===== config.mk =====
export PLATFORM = ihp-sg13g2
export DESIGN_NAME = chan_rx_proxy
export DESIGN_NICKNAME = d
export VERILOG_FILES = /design/src/rtl/chan_rx_proxy.sv
export SDC_FILE = /design/constraint.sdc
export NUM_CORES = 1
export LEC_CHECK = 0
export ABC_AREA = 1
export BUFFER_PORTS_ARGS = -buffer_cell sg13g2_buf_2
export CAP_MARGIN = 20
export CELL_PAD_IN_SITES_DETAIL_PLACEMENT = 0
export CELL_PAD_IN_SITES_GLOBAL_PLACEMENT = 2
export CORE_AREA = 35 35 132 231
export DETAILED_ROUTE_END_ITERATION = 7
export DIE_AREA = 0 0 167 266
export HOLD_SLACK_MARGIN = 0.08
export PLACE_DENSITY = 0.8
export SYNTH_ARGS = -nofsm -noshare
export SYNTH_HDL_FRONTEND = slang
export SYNTH_SLANG_ARGS = --single-unit

===== constraint.sdc =====
create_clock -name clk -period 2 [get_ports clk]
set_input_delay 0.2 -clock clk [delete_from_list [all_inputs] [get_ports clk]]
set_output_delay 0.2 -clock clk [all_outputs]
set_load 0.03 [all_outputs]

===== src/rtl/chan_rx_proxy.sv =====
// chan_rx_proxy: receive-side proxy for a channel-tagged valid/ready stream.
// Words (data + channel_id) are buffered in order in a small FIFO. The head
// word is offered to exactly one of NCH per-channel sinks, and each sink has
// its own valid/ready pair. Delivery is strictly in order, so a stalled head
// blocks every later word. An 8-bit wrapping counter per channel tracks
// delivered words.
//
// Ports:
//   clk, rst_n   - rising-edge clock, asynchronous active-low reset
//   data         - input word
//   channel_id   - destination channel of the input word
//   valid/ready  - input handshake; ready depends on registered state only
//   out_data     - data of the head entry, shared by all channels
//   out_valid    - one-hot; bit k set when the head word targets channel k
//   out_ready    - per-channel sink ready; only the head channel's bit matters
//   fifo_count   - number of occupied entries
//   ch_cnt       - per-channel delivered-word counters, 8 bits per channel
module chan_rx_proxy #(
  parameter int unsigned DATA_W = 8,
  parameter int unsigned DEPTH  = 4,
  parameter int unsigned CH_W   = 2,
  localparam int unsigned NCH   = 2 ** CH_W,
  localparam int unsigned CNT_W = $clog2(DEPTH) + 1
) (
  input  logic              clk,
  input  logic              rst_n,
  input  logic [DATA_W-1:0] data,
  input  logic [CH_W-1:0]   channel_id,
  input  logic              valid,
  output logic              ready,
  output logic [DATA_W-1:0] out_data,
  output logic [NCH-1:0]    out_valid,
  input  logic [NCH-1:0]    out_ready,
  output logic [CNT_W-1:0]  fifo_count,
  output logic [NCH*8-1:0]  ch_cnt
);

  localparam int unsigned PtrW = $clog2(DEPTH);
  localparam logic [CNT_W-1:0] FullCount = CNT_W'(DEPTH);

  // Storage and pointers
  logic [DATA_W-1:0] mem_data_q [DEPTH];
  logic [DATA_W-1:0] mem_data_d [DEPTH];
  logic [CH_W-1:0]   mem_ch_q   [DEPTH];
  logic [CH_W-1:0]   mem_ch_d   [DEPTH];
  logic [PtrW-1:0]   wr_ptr_q, wr_ptr_d;
  logic [PtrW-1:0]   rd_ptr_q, rd_ptr_d;
  logic [CNT_W-1:0]  count_q, count_d;
  logic [7:0]        ch_cnt_q [NCH];
  logic [7:0]        ch_cnt_d [NCH];

  logic            not_empty;
  logic [CH_W-1:0] head_ch;
  logic            push;
  logic            pop;

  assign not_empty = (count_q != '0);
  assign head_ch   = mem_ch_q[rd_ptr_q];
  assign out_data  = mem_data_q[rd_ptr_q];

  // No bypass when full: ready looks only at the registered count.
  assign ready = (count_q < FullCount);
  assign push  = valid && ready;

  always_comb begin
    out_valid = '0;
    for (int k = 0; k < NCH; k++) begin
      out_valid[k] = not_empty && (head_ch == CH_W'(k));
    end
  end

  // out_ready bits of non-head channels are masked off by out_valid.
  assign pop = |(out_valid & out_ready);

  always_comb begin
    mem_data_d = mem_data_q;
    mem_ch_d   = mem_ch_q;
    wr_ptr_d   = wr_ptr_q;
    rd_ptr_d   = rd_ptr_q;
    count_d    = count_q;
    ch_cnt_d   = ch_cnt_q;

    if (push) begin
      mem_data_d[wr_ptr_q] = data;
      mem_ch_d[wr_ptr_q]   = channel_id;
      // DEPTH is a power of two, so the pointer wraps naturally.
      wr_ptr_d             = wr_ptr_q + PtrW'(1);
    end

    if (pop) begin
      rd_ptr_d          = rd_ptr_q + PtrW'(1);
      ch_cnt_d[head_ch] = ch_cnt_q[head_ch] + 8'd1;
    end

    case ({push, pop})
      2'b10:   count_d = count_q + CNT_W'(1);
      2'b01:   count_d = count_q - CNT_W'(1);
      default: count_d = count_q;
    endcase
  end

  always_ff @(posedge clk or negedge rst_n) begin
    if (!rst_n) begin
      for (int i = 0; i < DEPTH; i++) begin
        mem_data_q[i] <= '0;
        mem_ch_q[i]   <= '0;
      end
      wr_ptr_q <= '0;
      rd_ptr_q <= '0;
      count_q  <= '0;
      for (int k = 0; k < NCH; k++) begin
        ch_cnt_q[k] <= '0;
      end
    end else begin
      mem_data_q <= mem_data_d;
      mem_ch_q   <= mem_ch_d;
      wr_ptr_q   <= wr_ptr_d;
      rd_ptr_q   <= rd_ptr_d;
      count_q    <= count_d;
      ch_cnt_q   <= ch_cnt_d;
    end
  end

  assign fifo_count = count_q;

  always_comb begin
    ch_cnt = '0;
    for (int k = 0; k < NCH; k++) begin
      ch_cnt[8*k +: 8] = ch_cnt_q[k];
    end
  end

endmodule

After elaboration in Yosys (flattened, before gate mapping)
Index checks and enable logic that the tools add are counted.
{ "op_classes": {"n_addsub": 5, "order_cmp": 6, "n_eq_ne": 5, "mux": 19, "n_bitwise": 4, "n_reduce_logical": 11} }
{ "ops": {"columns": ["operator", "count"], "rows": [
  ["$bwmux 32", 2],
  ["$mux 8", 6],
  ["$bmux 8 s2", 2],
  ["$demux 8 s2", 2],
  ["$ge 3x3->1 const B", 3],
  ["$not 2->3", 3],
  ["$add 8x1->8 const B", 1],
  ["$bwmux 8", 1],
  ["$logic_and 1x1->1", 7],
  ["$eq 2x2->1 const B", 3],
  ["$lt 3x1->1 const B", 2],
  ["$mux 2", 3],
  ["$pmux 3 s2", 1],
  ["$add 2x1->2 const B", 2],
  ["$and 4x4->4", 1],
  ["$bmux 2 s2", 1],
  ["$demux 2 s2", 1],
  ["$eq 2x1->1 const B", 2],
  ["$reduce_or 4->1", 1],
  ["$add 3x1->3 const B", 1],
  ["$lt 3x3->1 const B", 1],
  ["$reduce_bool 3->1", 1],
  ["$sub 3x1->3 const B", 1],
  ["$logic_not 2->1", 1],
  ["$reduce_bool 2->1", 1]
]} }
{ "word_totals": {"reg_bits": 79, "out_inout_bits": 48, "elab_cells": 65} }

Logic depth before layout (Yosys ltp)
{ "logic_depth": {"ltp_word": 10, "depth_mapped": 16} }

Worst setup path after synthesis
No wires, ideal clock.
{ "synth_path": {"path_kind": "register -> register", "start": "register rd_ptr_q[0]", "end": "register ch_cnt_q, in the netlist ch_cnt[30]", "setup_time_ns": 0.124, "arrival_time_ns": 1.509, "t_required_ns": 1.876, "setup_slack_ns": 0.366, "stages_incl_launch_ff": 13, "synth_period_minus_slack_ns": 1.634, "path_cell_list": "dfrbpq_1 -> buf_8 -> nand2_1 -> nand3_1 -> nand2_2 -> nor2_2 -> inv_1 -> nor2_1 -> nand2_1 -> inv_1 -> buf_1 -> nor2_1 -> a21oi_1"} }
{ "synth_between": {"elab_cells_between_ends": 25} }
{ "synth_lines": {"columns": ["element", "line", "source"], "rows": [
  ["start: declaration", "47", "logic [PtrW-1:0] rd_ptr_q, rd_ptr_d;"],
  ["start signal: assignment", "118", "rd_ptr_q <= rd_ptr_d;"],
  ["$not 2->3 (not written as such)", "58", "assign head_ch = mem_ch_q[rd_ptr_q];"],
  ["$bmux 2 s2", "58", null],
  ["$mux 2 (not written as such) (2 in a row)", "58", null],
  ["$eq 2x2->1", "68", "out_valid[k] = not_empty && (head_ch == CH_W'(k));"],
  ["$logic_and 1x1->1", "68", null],
  ["named net out_valid[3]", "32", "output logic [NCH-1:0] out_valid,"],
  ["$and 4x4->4", "73", "assign pop = |(out_valid & out_ready);"],
  ["$reduce_or 4->1", "73", null],
  ["end signal: assignment", "120", "ch_cnt_q <= ch_cnt_d;"],
  ["end: declaration", "49", "logic [7:0] ch_cnt_q [NCH];"]
]} }
The timed path passes the listed nets, and every way through them passes these cells. The select of a mux whose other input is x is not followed.
A chain may end at the register's enable or synchronous reset.

Final worst setup path
{ "layout_path": {"start": "register rd_ptr_q[0]", "end": "register ch_cnt_q, in the netlist ch_cnt[31]"} }
{ "layout_between": {"elab_chain_len": 10, "elab_cells_between_ends": 25} }
{ "layout_lines": {"columns": ["element", "line", "source"], "rows": [
  ["$not 2->3 (not written as such) *", "58", null],
  ["$bmux 2 s2 *", "58", null],
  ["$mux 2 (not written as such) * (2 in a row)", "58", null],
  ["$not 2->3 (not written as such)", "92", "ch_cnt_d[head_ch] = ch_cnt_q[head_ch] + 8'd1;"],
  ["$bmux 8 s2 (tied with other cells)", "92", null],
  ["$mux 8 (not written as such) / $logic_and 1x1->1 (equally long branches)", "92", null],
  ["$mux 8 (not written as such)", "92", null],
  ["$add 8x1->8 / $demux 8 s2 (equally long branches)", "92", null],
  ["$bwmux 32", "92", null]
]} }
Mark *: on every way between the ends. The rest lies on a longest branch, timed or not. The select of a mux whose other input is x is not followed.

==> flow_summary.yaml <==
drt:
  first_iter_violations: 194
  postRouteAntennaNets: 0
  vias: 3250
  drc: 0
  routed_wirelength_um: 15800
  viasPerCell: 6.19
  wl_per_cell_um: 30.1
  dr.pass1.iters: 4
status:
  status: "complete, but fails checks"
  failed_checks: "fanout limit"
critical_path:
  required_ns: 2.18
  crit_path_start: "rd_ptr_q[0]"
  cp-start-kind: "flop"
  endpoint_kind: "flop"
  reg2reg_from: "rd_ptr_q[0]"
  cp_max_fo: 8
  crit_arrival_ns: 1.97
  path_class: "reg -> reg"
logic_synthesis:
  synth_commonest_cells: "100 x nand2_1, 79 x dfrbpq_1, 47 x a21oi_1, 43 x o21ai_1, 37 x nor2_1"
  yosysUniqueCellTypes: 24
  synth-seq-cells: 79
  netlist_instances: 423
  synth_nets: 440
  ys_seq_area_share_pct: 57.1
  synth-warning-count: 1
  synth.area.top_cells: "dfrbpq_1 57%, nand2_1 11%, a21oi_1 6.3%"
  avgSynthCellArea_sq_um: 16.0
  netlist.area_leader.share_pct: 57.1
  netlist_area_sq_um: 6780
  yosysTopAreaCell: "dfrbpq_1"
  synth.most_common_cell: "nand2_1"
  synthFlopType: "dfrbpq_1"
clock_tree:
  clock_latency_ns: 0.29
  path_clk_slew_ns: 0.03
  cts_root_buffer: "buf_8"
  cts_inserted_buffers: 17
  clk_path_buf_depth: 2
  clkSinkCount: 79
  cts-htree-levels: 4
  cts_tree: "built"
global_route:
  grt.overflow.total: 0
  grt_pass1_wl_um: 23500
  grtUsageTotal_pct: 4.92
  antenna_found_initial: 0
  grt_pass1_vias: 3161
  grt_max_degree: 17
finish:
  num-fill-cells: 1177
  n_antenna_cell: 0
  drive_gt1_share_pct: 19.0
  fin_nets: 543
  area_growth_pct: 21.4
timing:
  slew_viol_final: 0
  hold_viol: 0
  drv_fanout: 1
  finalCritPeriodShare_pct: 89.8
  setup_viol: 0
  maxSlewHeadroom_pct: 86.3
  rsz0062_at_grt: "no"
  min_period_ns: 1.80
  max_freq_mhz: 557
  skew_ns: 0.00507
  setup_tns_ns: 0
  worst_slew_pin_slew_ns: 0.343
flow_run:
  cap_violations: 0
die:
  fp.dieW_um: 167
  die_h_um: 266
  tapCellCount: 0
  core_sq_um: 18700
  dieArea_sq_um: 44400
  start_util_pct: 36.3
  rows: 51
  num_io_pins: 65
worst_hold_path:
  hold_path_class: "in -> async"
placed_design:
  gp_congestion: 0.534
  port_buffers: 64
  dp_hpwl_um: 12900
[layout make-up]
type	count	area [sq um]	area share (%)
clock buffers	17	749	9.10
clock inverters	1	5.44	0.0661
inverters	30	172	2.09
multi-input cells	296	2570	31.2
flip-flops and latches	79	3870	47.0
repair buffers	102	869	10.6
[routing by layer]
metal / wire (um) / track usage (%) / part of all wire, % / up-vias
Metal1: - / - / - / 1671
Metal2: 8600 / 12.9 / 54 / 1524
Metal3: 6900 / 7.40 / 44 / 55
Metal4: 312 / 0 / 2.0 / 0
Metal5: 0 / 0 / 0 / -
[metrics by stage]
step / utilization, % / cell area [sq um] / setup slack (ns) / instances / hold slack (ns)
2_1_floorplan: - / 6780 / 0.366 / 423 / 0.268
3_3_place_gp: 39.8 / 7450 / 0.185 / 504 / 0.278
3_5_place_dp: 39.8 / 7450 / 0.123 / 504 / 0.281
4_1_cts: 43.9 / 8200 / 0.131 / 522 / 0.122
5_1_grt: 44.0 / 8230 / 0.00358 / 525 / 0.126
6_report: 44.0 / 8230 / 0.205 / 525 / 0.141
[final timing paths]
check                                  to  slack (ns)  cells after the start
min                        mem_data_q[14]        0.14                      1
min in group clk            mem_data_q[1]        0.14                      3
max in group asynchronous     mem_ch_q[6]        1.29                      3
max reg2reg                    ch_cnt[31]        0.20                     14
min reg2reg                mem_data_q[29]        0.29                      2
max                            ch_cnt[31]        0.20                     14
[cells in the final DEF, fill, tap and decap left out]
cell type / count
buf_4: 1
nand4_1: 1
nor2_2: 5
inv_4: 1
nand2_1: 100
nor2_1: 37
nor3_1: 1
buf_16: 16
a22oi_1: 14
nand2b_1: 1
buf_8: 1
a221oi_1: 2
inv_1: 28
buf_2: 67
nand2_2: 6
xnor2_1: 7
xor2_1: 4
o21ai_1: 43
nand3_1: 21
and3_1: 1
buf_1: 34
a21oi_1: 47
nor2b_1: 5
dfrbpq_1: 79
inv_2: 2
nor3_2: 1
[logic make-up after synthesis]
family / synth area share (%)
AOI/OAI and AO/OA: 14.7
buffers and inverters: 5.06
DFF: 57.1
and+or+nand+nor: 20.8
xor gates and xnor gates: 2.36
[state kept, by name (all words and copies together), names as in the netlist]
register	flops
fifo_count	3
wr_ptr_q	2
ch_cnt	32
mem_ch_q	8
mem_data_q	32
rd_ptr_q	2
[what timing repair did]
action                     4_1_cts  5_1_grt
setup endpoints to repair        0        9
hold buffers                     0        0
gates resized for setup          0        1
setup buffers                    0        3
[critical path, cell delays in order (launching register included)]
cell and delay [ns]:
dfrbpq_1 0.25, inv_4 0.07, nand2_1 0.07, nand3_1 0.06, nand2_2 0.11, nor2_2 0.17, buf_1 0.16, a21oi_1 0.08
nand2_1 0.08, nand3_1 0.17, nor3_2 0.16, nand3_1 0.12, buf_4 0.10, nand3_1 0.05, nand2_1 0.05
Power is not shown: default switching activity piles up to over one toggle a cycle in this logic, so the estimate is an artifact.
